<file path="src/rtl/rca_pkg.sv">
// Shared types and constants for the ripple-carry adder operand path.
package rca_pkg;

    localparam int BYTE_W    = 8;
    localparam int DEF_WIDTH = 32;

    typedef enum logic [1:0] {
        LOAD_A,
        LOAD_B,
        FULL
    } state_e;

endpackage

</file>
<file path="src/rtl/rca_byte_shifter.sv">
// Byte-lane write register: one lane written per enabled cycle.
module rca_byte_shifter
    import rca_pkg::*;
#(
    parameter int WIDTH  = DEF_WIDTH,
    parameter int NBYTES = WIDTH / BYTE_W,
    parameter int IDX_W  = $clog2(NBYTES)
) (
    input  logic              clk,
    input  logic              rst,
    input  logic              we,
    input  logic [IDX_W-1:0]  idx,
    input  logic [BYTE_W-1:0] din,
    output logic [WIDTH-1:0]  q
);

    always_ff @(posedge clk or posedge rst) begin
        if (rst) begin
            q <= '0;
        end else if (we) begin
            for (int i = 0; i < NBYTES; i++) begin
                if (idx == IDX_W'(i)) begin
                    q[i*BYTE_W +: BYTE_W] <= din;
                end
            end
        end
    end

endmodule

</file>
<file path="src/rtl/rca_operand_loader.sv">
// Assembles A, B and carry-in from a byte stream and holds them for the adder.
module rca_operand_loader
    import rca_pkg::*;
#(
    parameter int WIDTH = DEF_WIDTH
) (
    input  logic              clk,
    input  logic              rst,
    input  logic              clear,
    input  logic [BYTE_W-1:0] in_byte,
    input  logic              in_cin,
    input  logic              in_valid,
    output logic              in_ready,
    output logic [WIDTH-1:0]  a_out,
    output logic [WIDTH-1:0]  b_out,
    output logic              cin_out,
    output logic              out_valid,
    input  logic              out_ready,
    output logic              busy
);

    localparam int NBYTES = WIDTH / BYTE_W;
    localparam int CNT_W  = $clog2(NBYTES);

    state_e             state;
    logic [CNT_W-1:0]   cnt;
    logic               accept;
    logic               last;
    logic               we_a;
    logic               we_b;

    assign in_ready = (state != FULL);
    assign busy     = (state != LOAD_A) || (cnt != '0);
    assign last     = (cnt == CNT_W'(NBYTES - 1));

    // clear wins over a concurrent byte: the lanes must not see it either
    assign accept = in_valid && in_ready && !clear;
    assign we_a   = accept && (state == LOAD_A);
    assign we_b   = accept && (state == LOAD_B);

    rca_byte_shifter #(
        .WIDTH  (WIDTH),
        .NBYTES (NBYTES),
        .IDX_W  (CNT_W)
    ) u_shift_a (
        .clk (clk),
        .rst (rst),
        .we  (we_a),
        .idx (cnt),
        .din (in_byte),
        .q   (a_out)
    );

    rca_byte_shifter #(
        .WIDTH  (WIDTH),
        .NBYTES (NBYTES),
        .IDX_W  (CNT_W)
    ) u_shift_b (
        .clk (clk),
        .rst (rst),
        .we  (we_b),
        .idx (cnt),
        .din (in_byte),
        .q   (b_out)
    );

    always_ff @(posedge clk or posedge rst) begin
        if (rst) begin
            state     <= LOAD_A;
            cnt       <= '0;
            cin_out   <= 1'b0;
            out_valid <= 1'b0;
        end else if (clear) begin
            state     <= LOAD_A;
            cnt       <= '0;
            out_valid <= 1'b0;
        end else begin
            unique case (state)
                LOAD_A: begin
                    if (accept) begin
                        if (last) begin
                            cnt   <= '0;
                            state <= LOAD_B;
                        end else begin
                            cnt <= cnt + 1'b1;
                        end
                    end
                end
                LOAD_B: begin
                    if (accept) begin
                        if (last) begin
                            cnt       <= '0;
                            cin_out   <= in_cin;
                            out_valid <= 1'b1;
                            state     <= FULL;
                        end else begin
                            cnt <= cnt + 1'b1;
                        end
                    end
                end
                FULL: begin
                    if (out_ready) begin
                        out_valid <= 1'b0;
                        state     <= LOAD_A;
                    end
                end
                default: begin
                    out_valid <= 1'b0;
                    state     <= LOAD_A;
                end
            endcase
        end
    end

endmodule
</file>
<file path="config.mk">
export PLATFORM = asap7
export DESIGN_NAME = rca_operand_loader
export DESIGN_NICKNAME = d
export VERILOG_FILES = /design/src/rtl/rca_pkg.sv /design/src/rtl/rca_byte_shifter.sv /design/src/rtl/rca_operand_loader.sv
export SDC_FILE = /design/constraint.sdc
export NUM_CORES = 1
export LEC_CHECK = 0
export BUFFER_PORTS_ARGS = -buffer_cell BUFx2_ASAP7_75t_R
export CORE_MARGIN = 3
export CORE_UTILIZATION = 50
export CORNER = TC
export CTS_CLUSTER_SIZE = 24
export DETAILED_ROUTE_END_ITERATION = 12
export PLACE_DENSITY = 0.73
export SKIP_LAST_GASP = 1
export SYNTH_ARGS = -nofsm -noshare
export SYNTH_HDL_FRONTEND = slang
export SYNTH_SLANG_ARGS = --single-unit
</file>
<file path="constraint.sdc">
# times in ps, capacitances in fF
create_clock -name clk -period 320 [get_ports clk]
set_clock_uncertainty 15 [all_clocks]
set_input_delay 32 -clock clk [delete_from_list [all_inputs] [get_ports clk]]
set_output_delay 32 -clock clk [all_outputs]
set_load 5 [all_outputs]
</file>
==> summary.md, run 1 <==
| Metric | Value |
|---|---|
| Grt M4 use | `roughly 3.6%` |
| Clock tree root buffer cell | `BUFx2_ASAP7_75t_R` |
| Pin count of the biggest net entering global routing | `35` |
| Worst-path fanout max | `16` |
| Mapped Cells | `~320` |
| # port buffers | `roughly 80` |
| Max-Slew Margin vs Limit | `around half` |
| Placement-stage worst setup slack | `between 30 and 40 ps` |
| Mean instance size in the synthesized netlist | `between 0.15 and 0.2 µm²` |
| Count of antenna-violating nets left after detailed routing | `0` |
| Boundary pin count | `82` |
| Die H | `15.8 µm` |
| Fmax achieved | `roughly 3400 MHz` |
| Sequential fraction of the synthesis area | `55.1%` |
| Clock slew seen by the registers of the worst setup and hold paths | `between 30 and 40 ps` |
| Max clock buf depth | `2` |
| Sum of overflow across all layers after global routing | `0` |
| Diode insertion count for antenna repair | `0` |
| Slew of the pin with the lowest slew margin | `roughly 160 ps` |
| HPWL after detailed placement | `approximately 800 µm` |
| Worst hold slack | `between 5 and 6 ps` |
| Type of the worst setup path | `reg -> reg` |
| Lkg Pwr | `a little under 50 nW` |
| Total number of vias | `between 3k and 4k` |
| Area of the mapped netlist | `roughly 48 µm²` |
| Leading cell types in the layout, fill and taps excluded | `BUFx2_ASAP7_75t_R (118), INVx1_ASAP7_75t_R (72), DFFASRHQNx1_ASAP7_75t_R (70), TIEHIx1_ASAP7_75t_R (70), NAND2x1_ASAP7_75t_R (69)` |
| Layout Nets | `513` |
| Clock sink count | `70` |
| Remaining design rule violation count | `0` |
| Capturing element type of the critical path | `flop` |
| Count of buffers added by post-CTS timing repair for setup | `0` |
| DIE AREA | `between 200 and 300 µm²` |
| Startpoint type of the worst setup path | `flop` |
| Final hold violation count | `0` |
| Final total power | `0.000708 W` |
| Number of synthesis warnings | `1` |
| Cts bufs inserted | `9` |
| Starting density of the core | `between 50% and 60%` |
| Most common cell after layout, fill and taps aside | `BUFx2_ASAP7_75t_R` |
| Post-route clock period utilization | `approximately 90%` |
| Max-cap check violation count | `0` |
| DRT Pass-1 Iters | `2` |
| Number of vias per cell after detailed routing | `roughly 6` |
| Share of cells above drive strength 1 | `approximately 40%` |
| Total setup violations reported at the end of the flow | `0` |
| Unrepaired setup endpoints after global routing | `no` |
| Worst Path Required | `between 300 and 400 ps` |
| Routability Congestion | `0.529` |
| Global-route wire length before repair | `between 1500 and 2000 µm` |
| Count of state elements after synthesis | `70` |
| Area growth from synthesis to layout | `25.2%` |
| Initial drt markers | `73` |
| Crit path DAT | `about 330 ps` |
| Library cells used by synthesis | `21` |
| Max Transition Viols Final | `0` |
| Area of the placeable core | `about 90 µm²` |
| Minimum period implied by the final worst setup slack | `between 200 and 300 ps` |
| GRT Util Overall | `between 5 and 6%` |
| Horizontal extent of the die | `15.8 µm` |
| Run status | `finished, final reports clean` |
| Worst setup margin | `~27 ps` |
| Most used routing layer in global routing | `M2` |
| Final routed wirelength across all metal layers | `~1100 µm` |
| Count of placed standard cells in the final layout, fillers left out | `between 500 and 600` |
| Htree depth | `3` |
| Cells after DPL | `approximately 530` |
| Async set-reset flop share out of synthesis | `100%` |
| Main flop type after synthesis | `DFFASRHQNx1_ASAP7_75t_R` |
| Row count | `35` |
| Hold Crit Class | `in -> reg` |
| Clock latency of the later-clocked register in the worst-skew pair | `around 64 ps` |
| Final sum of negative setup slack | `0 ps` |
| IR drop worst, VDD | `3290 µV` |
| TritonCTS clock tree | `built` |
| Number of global-route vias before repair | `3035` |
| M3 routing resource usage after global routing | `under 10%` |
| Power density over the cells | `between 10000 and 15000 nW/µm²` |
| Routed wire per std cell | `~1.9 µm` |
| Global Route M2 Usage | `between 10 and 15%` |
per-stage QoR:
stage                     area, µm²  util, %
after detailed placement       56.8     61.5
after floorplan                51.2        -
after CTS                      59.7     64.6
after global placement         56.8     61.5
final                          60.3     65.3
after global routing           60.3     65.3
power breakdown:
group | internal (W) | switching (W) | leakage (nW)
clock network | 0.0000778 | 0.0000897 | 1.86
registers | 0.000282 | 0.0000303 | 13.8
logic | 0.0000954 | 0.000133 | 32.4
total | 0.000455 | 0.000253 | 48.1
worst max-delay path: stages, from the launching register on:
cell,delay [ps]
DFFASRHQNx1_ASAP7_75t_R,95
NAND2x1_ASAP7_75t_R,20
OR4x1_ASAP7_75t_R,90
NAND2x1_ASAP7_75t_R,29
OA21x2_ASAP7_75t_R,26
cell usage after synthesis, types with 2 or more instances:
cell,n,area [µm²]
INVx1_ASAP7_75t_R,73,3.19
DFFASRHQNx1_ASAP7_75t_R,70,26.5
NAND2x1_ASAP7_75t_R,69,6.04
OA21x2_ASAP7_75t_R,65,6.63
BUFx6f_ASAP7_75t_R,12,1.75
OR5x1_ASAP7_75t_R,6,0.700
BUFx12f_ASAP7_75t_R,5,1.31
BUFx3_ASAP7_75t_R,3,0.262
OR4x1_ASAP7_75t_R,3,0.306
AND4x1_ASAP7_75t_R,2,0.204
INVx2_ASAP7_75t_R,2,0.117
NOR2x1_ASAP7_75t_R,2,0.175
sequential cells by signal, summed over array words and instances, names as in the netlist:
name and cells:
u_shift_a.q 32, cnt 2, out_valid 1, cin_out 1, u_shift_b.q 32, state 2
worst paths after layout:
kind | slack [ps] | start | end | cells past startpoint
max | 27 | cnt[1]$_DFFE_PP0P_ | u_shift_a.q[8]$_DFFE_PP0P_ | 4
min | 5 | clear | out_valid$_DFFE_PP0P_ | 4
max reg2reg | 27 | cnt[1]$_DFFE_PP0P_ | u_shift_a.q[8]$_DFFE_PP0P_ | 4
min reg2reg | 53 | u_shift_a.q[20]$_DFFE_PP0P_ | u_shift_a.q[20]$_DFFE_PP0P_ | 2
max in group asynchronous | 171 | rst | u_shift_b.q[4]$_DFFE_PP0P_ | 5
min in group asynchronous | 10 | rst | u_shift_a.q[4]$_DFFE_PP0P_ | 4
timing repair:
action | in CTS | in global routing
endpoints found under the setup margin | 0 | 0
hold buffers | 18 | 9
gates resized for setup | 0 | 0
endpoints found under the hold margin | 102 | 24
area by class of cell:
class | instances | area, µm²
fill | 496 | 32.0
sequential | 70 | 26.5
multi-input combinational | 155 | 15.0
timing repair buffer | 118 | 8.81
inverter | 75 | 3.32
tie | 70 | 3.06
tap | 70 | 2.04
clock buffer | 14 | 1.46
clock inverter | 2 | 0.146
cell families (layout without fill, tap and decap cells):
family / count (synthesis) / after routing / share of synthesized area, %
AND/OR/NAND/NOR: 87 / 87 / 16.5
buffers and inverters: 95 / 209 / 13.8
other: 1 / 70 / 0.0908
XOR/XNOR: 1 / 1 / 0.333
flip-flops: 70 / 70 / 55.1
AO/OA/AOI/OAI: 67 / 67 / 14.3
routing by layer:
layer | routed length (µm) | up-vias
M2 | 374 | 1817
M4 | 185 | 42
M3 | 485 | 230
M7 | 0 | -
M6 | 0 | 0
M5 | 56 | 0
M1 | - | 1257
(Power assumes the default switching activity.)
==> inputs of run 2 (changes only) <==
- CORE_ASPECT_RATIO: unset -> 0.75
==> run 2 against run 1 <==
Maximum frequency grew 3.5%; final cell count shrank 3.8%; first-iteration DRC count grew 9.6%; non-clock buffer count shrank 9; global-route usage is essentially flat; utilization shrank 0.28 points; count of clock-buffer cells in the layout shrank 1; critical path type is now reg -> out; highest routed layer unchanged; largest power group unchanged; setup slack gained 10 ps.
==> summary.md, run 2 (synthesis results as in run 1) <==
| Metric | Value |
|---|---|
| Run status | `finished, final reports clean` |
| Startpoint type of the worst setup path | `flop` |
| Crit path DAT | `roughly 240 ps` |
| Starting density of the core | `52.7%` |
| Max clock buf depth | `2` |
| Number of vias per cell after detailed routing | `around 6` |
| Capturing element type of the critical path | `output pin` |
| Type of the worst setup path | `reg -> out` |
| Part of the total power dissipated in sequential elements | `roughly 44%` |
| Registers with the highest flip-flop counts | `u_shift_a.q x32, u_shift_b.q x32` |
| Area growth from synthesis to layout | `23.4%` |
| Max Transition Viols Final | `0` |
| Die H | `about 15 µm` |
| Multi-input logic area | `around 15 µm²` |
| Total number of vias | `between 3k and 4k` |
| Diode insertion count for antenna repair | `0` |
| M3 routing resource usage after global routing | `between 9 and 10%` |
| Final routed wirelength across all metal layers | `between 1000 and 1500 µm` |
| Number of global-route vias before repair | `3050` |
| # port buffers | `81` |
| Leading cell types in the layout, fill and taps excluded | `BUFx2_ASAP7_75t_R (99), INVx1_ASAP7_75t_R (72), DFFASRHQNx1_ASAP7_75t_R (70), TIEHIx1_ASAP7_75t_R (70), NAND2x1_ASAP7_75t_R (69)` |
| Initial drt markers | `80` |
| Switch Pwr | `0.000245 W` |
| Count of buffers added by post-CTS timing repair for setup | `0` |
| Worst hold slack | `8.71 ps` |
| Routed wire per std cell | `about 2 µm` |
| Clock sink count | `70` |
| Worst Path Required | `273 ps` |
| DIE AREA | `between 200 and 300 µm²` |
| Lkg Pwr | `about 48 nW` |
| Htree depth | `3` |
| Setup slack, reg-to-reg | `approximately 47 ps` |
| Clock slew seen by the registers of the worst setup and hold paths | `roughly 22 ps` |
| Clock latency of the later-clocked register in the worst-skew pair | `roughly 61 ps` |
| Slew of the pin with the lowest slew margin | `between 100 and 150 ps` |
| Unrepaired setup endpoints after global routing | `no` |
| Routability Congestion | `between 0.5 and 0.6` |
| TritonCTS clock tree | `built` |
| Fill cells | `520` |
| Minimum period implied by the final worst setup slack | `about 280 ps` |
| Cts bufs inserted | `9` |
| Share of cells above drive strength 1 | `39.4%` |
| Global-route wire length before repair | `1680 µm` |
| Layout Nets | `between 500 and 600` |
| Proportion of total power due to net switching | `between 30 and 40%` |
| Row count | `30` |
| M4 wire length | `~180 µm` |
| Sum of overflow across all layers after global routing | `0` |
| Worst-path fanout max | `9` |
| Fmax achieved | `approximately 3500 MHz` |
| Remaining design rule violation count | `0` |
| Max-Slew Margin vs Limit | `a little under 60%` |
| FF+latch area | `26.5 µm²` |
| Most common cell after layout, fill and taps aside | `BUFx2_ASAP7_75t_R` |
| Horizontal extent of the die | `~17 µm` |
| Power density over the cells | `roughly 12000 nW/µm²` |
| GRT Util Overall | `approximately 5.3%` |
| Internal power | `around 0.00047 W` |
| Post-route clock period utilization | `slightly below 90%` |
| Wire length the detailed router placed on M2 | `389 µm` |
| IR drop worst, VDD | `around 4400 µV` |
| Combinational share of power | `31.4%` |
| Most used routing layer in global routing | `M2` |
| Total setup violations reported at the end of the flow | `0` |
| HPWL after detailed placement | `slightly below 800 µm` |
| Cells after DPL | `about 520` |
| Count of antenna-violating nets left after detailed routing | `0` |
| Pin count of the biggest net entering global routing | `71` |
| Final sum of negative setup slack | `0 ps` |
| Fin area | `59.5 µm²` |
| Final hold violation count | `0` |
| Clock network fraction of design power | `~25%` |
| Worst Reg2Reg Path Length in Cells | `5` |
| Length of routed M3 wiring | `~470 µm` |
| Area of the placeable core | `91.4 µm²` |
| Worst hold path depth | `3` |
| Count of placed standard cells in the final layout, fillers left out | `between 500 and 600` |
| Clock tree root buffer cell | `BUFx4_ASAP7_75t_R` |
| Post-Place Cell Area | `about 56 µm²` |
| Grt M4 use | `between 4 and 5%` |
| Hold Crit Class | `in -> reg` |
| Max-cap check violation count | `0` |
| DRT Pass-1 Iters | `4` |
| Global Route M2 Usage | `~11%` |
| Boundary pin count | `between 80 and 90` |
-- run 2: power groups by stage --
| stage | Sequential [W] | Clock [W] | Combinational, W |
|---|---|---|---|
| 2_1_floorplan | 0.000315 | 0 | 0.000168 |
| 3_3_place_gp | 0.000319 | 0 | 0.000224 |
| 3_5_place_dp | 0.000319 | 0 | 0.000226 |
| 4_1_cts | 0.000313 | 0.000182 | 0.000230 |
| 5_1_grt | 0.000316 | 0.000189 | 0.000239 |
| 6_report | 0.000313 | 0.000181 | 0.000226 |
-- run 2: timing repair --
item / CTS / global route
resized for setup: 0 / 0
hold buffers: 17 / 1
hold endpoints to repair: 140 / 3
-- run 2: routing by layer --
metal	vias up	share of wire, %
M3	199	42
M4	50	16
M6	0	0
M5	0	5.8
M7	-	0
M1	1236	-
M2	1750	35
-- run 2: path summary, 6_finish.rpt --
kind / from / to
min in group asynchronous: rst / u_shift_b.q[30]$_DFFE_PP0P_
min: in_byte[0] / u_shift_a.q[0]$_DFFE_PP0P_
min reg2reg: u_shift_a.q[16]$_DFFE_PP0P_ / u_shift_a.q[16]$_DFFE_PP0P_
max in group asynchronous: rst / u_shift_b.q[19]$_DFFE_PP0P_
max: state[0]$_DFFE_PP0P_ / busy
max reg2reg: state[0]$_DFFE_PP0P_ / u_shift_a.q[24]$_DFFE_PP0P_
-- run 2: metrics by stage --
stage,utilization (%),worst slack [ps],total power (W)
floorplan,-,64.5,0.000483
global placement,61.8,56.6,0.000543
detailed placement,61.8,55.3,0.000545
CTS,65.0,36.7,0.000725
global route,65.1,29.4,0.000744
finish,65.1,36.6,0.000719
-- run 2: critical path, stage by stage (launching register included) --
cell and delay, ps:
DFFASRHQNx1_ASAP7_75t_R 93, AND4x1_ASAP7_75t_R 44, INVx1_ASAP7_75t_R 9, BUFx2_ASAP7_75t_R 27
-- run 2: layout make-up --
class	instances	area share, %
Clock buffer	13	2.82
Inverter	75	5.59
Multi-Input combinational cell	155	25.2
Sequential cell	70	44.6
Tap cell	60	2.94
Tie cell	70	5.15
Timing Repair Buffer	109	13.7
==> inputs of run 3 (changes only) <==
- HOLD_SLACK_MARGIN: unset -> 12.0
==> run 3 against run 2 <==
Clock power about the same; critical path type is now reg -> reg; combinational power about the same; design area up 2.1%; setup slack worse by 3.3 ps; via count up 2.3%; sequential power about the same; sequential share of layout area down 0.91 points; critical endpoint is now cin_out$_DFFE_PP0P_; global-route usage up 0.22 points; die area unchanged; highest routed layer unchanged; flip-flop and latch count unchanged.
==> summary.md, run 3 (synthesis results as in run 1) <==
| Metric | Value |
|---|---|
| Leading cell types in the layout, fill and taps excluded | `BUFx2_ASAP7_75t_R (116), INVx1_ASAP7_75t_R (72), DFFASRHQNx1_ASAP7_75t_R (70), TIEHIx1_ASAP7_75t_R (70), NAND2x1_ASAP7_75t_R (69)` |
| Layout Nets | `521` |
| Count of buffers added by post-CTS timing repair for setup | `0` |
| Routed wire per std cell | `between 2 and 2.5 µm` |
| Cells after DPL | `between 500 and 600` |
| Clock slew seen by the registers of the worst setup and hold paths | `~22 ps` |
| Startpoint type of the worst setup path | `flop` |
| TritonCTS clock tree | `built` |
| Initial drt markers | `90` |
| Count of placed standard cells in the final layout, fillers left out | `approximately 570` |
| Worst Path Required | `~350 ps` |
| Share of cells above drive strength 1 | `41.5%` |
| Total setup violations reported at the end of the flow | `0` |
| Total number of vias | `around 3.3k` |
| Max-cap check violation count | `0` |
| Minimum period implied by the final worst setup slack | `287 ps` |
| Routability Congestion | `0.544` |
| GRT Util Overall | `5.57%` |
| Run status | `finished, final reports clean` |
| Remaining design rule violation count | `0` |
| Number of vias per cell after detailed routing | `5.82` |
| Most common cell after layout, fill and taps aside | `BUFx2_ASAP7_75t_R` |
| Clock sink count | `70` |
| Starting density of the core | `between 50% and 60%` |
| Pin count of the biggest net entering global routing | `between 70 and 80` |
| Post-Place Cell Area | `56.5 µm²` |
| Die H | `approximately 15 µm` |
| Final total power | `a little over 0.0007 W` |
| Crit path DAT | `~320 ps` |
| Cts bufs inserted | `9` |
| Global-route wire length before repair | `roughly 1800 µm` |
| Worst-path fanout max | `19` |
| Fill cells | `514` |
| DRT Pass-1 Iters | `4` |
| # port buffers | `81` |
| Max clock buf depth | `2` |
| Diode insertion count for antenna repair | `0` |
| Area growth from synthesis to layout | `26.0%` |
| Final routed wirelength across all metal layers | `approximately 1200 µm` |
| DIE AREA | `around 250 µm²` |
| Clock latency of the later-clocked register in the worst-skew pair | `between 60 and 70 ps` |
| Htree depth | `3` |
| Final sum of negative setup slack | `0 ps` |
| Registers with the highest flip-flop counts | `u_shift_a.q x32, u_shift_b.q x32` |
| Number of cells upsized or downsized after cts | `0` |
| Type of the worst setup path | `reg -> reg` |
| Count of antenna-violating nets left after detailed routing | `0` |
| Post-route clock period utilization | `about 90%` |
| Unrepaired setup endpoints after global routing | `no` |
| Hold Crit Class | `in -> async` |
| IR drop worst, VDD | `4390 µV` |
| Power density over the cells | `11900 nW/µm²` |
| Fmax achieved | `3490 MHz` |
| Final hold violation count | `0` |
| Row count | `30` |
| Slew of the pin with the lowest slew margin | `139 ps` |
| Sum of overflow across all layers after global routing | `0` |
| Boundary pin count | `between 80 and 90` |
| Area of the placeable core | `about 91 µm²` |
| Clock tree root buffer cell | `BUFx4_ASAP7_75t_R` |
| Lkg Pwr | `approximately 49 nW` |
| Fin area | `~61 µm²` |
| Max Transition Viols Final | `0` |
| Max-Slew Margin vs Limit | `around 56%` |
| HPWL after detailed placement | `around 790 µm` |
| Capturing element type of the critical path | `flop` |
| Horizontal extent of the die | `17.3 µm` |
| Number of global-route vias before repair | `3164` |
-- run 3: cell types whose count changed in the layout (fill, tap and decap cells not counted), sizes merged --
| cell | delta |
|---|---|
| BUF | +17 |
-- run 3: path summary, 6_finish.rpt --
path | start | endpoint | slack (ps) | depth (start not counted)
max | state[1]$_DFFE_PP0P_ | cin_out$_DFFE_PP0P_ | 33 | 6
min | rst | u_shift_b.q[30]$_DFFE_PP0P_ | 15 | 5
max reg2reg | state[1]$_DFFE_PP0P_ | cin_out$_DFFE_PP0P_ | 33 | 6
min reg2reg | u_shift_a.q[16]$_DFFE_PP0P_ | u_shift_a.q[16]$_DFFE_PP0P_ | 55 | 2
max in group asynchronous | rst | u_shift_b.q[19]$_DFFE_PP0P_ | 229 | 5
min in group clk | in_byte[5] | u_shift_a.q[13]$_DFFE_PP0P_ | 16 | 4
-- run 3: cell type report --
cell class                      instances  area [µm²]  area share (%)
Timing Repair Buffer                  126        9.39            15.5
Tie cell                               70        3.06            5.04
Sequential cell                        70        26.5            43.7
Clock buffer                           13        1.68            2.76
Tap cell                               60        1.75            2.88
Inverter                               75        3.32            5.48
Multi-Input combinational cell        155        15.0            24.7
-- run 3: critical path: stages, from the launching register on --
cell	delay, ps
DFFASRHQNx1_ASAP7_75t_R	78
NAND2x2_ASAP7_75t_R	25
OR5x1_ASAP7_75t_R	52
BUFx3_ASAP7_75t_R	39
NAND2x1_ASAP7_75t_R	19
OA21x2_ASAP7_75t_R	23
BUFx2_ASAP7_75t_R	17
-- run 3: timing repair --
| item | CTS | global route |
|---|---|---|
| endpoints found under the hold margin | 140 | 0 |
| endpoints found under the setup margin | 0 | 0 |
| hold buffers | 35 | 0 |
-- run 3: layer usage --
layer | track usage (%) | vias to the layer above | routed length (µm)
M7 | 0 | - | 0
M6 | 0 | 0 | 0
M5 | 2.06 | 0 | 64
M4 | 4.32 | 47 | 186
M3 | 9.86 | 186 | 504
M2 | 11.3 | 1807 | 394
M1 | - | 1270 | -
-- run 3: through the flow --
| step | hold slack [ps] | utilization [%] | setup WS, ps |
|---|---|---|---|
| finish | 14.6 | 66.4 | 33.4 |
| global route | 13.8 | 66.4 | 26.3 |
| CTS | 14.8 | 66.4 | 35.5 |
| detailed placement | 45.0 | 61.8 | 55.3 |
| global placement | 44.3 | 61.8 | 56.6 |
| floorplan | 26.8 | - | 64.5 |
-- run 3: report_power, final --
| group | switching (W) | internal (W) | total, W |
|---|---|---|---|
| clock network | 0.0000839 | 0.0000973 | 0.000181 |
| logic | 0.000133 | 0.0000961 | 0.000229 |
| registers | 0.0000298 | 0.000283 | 0.000313 |
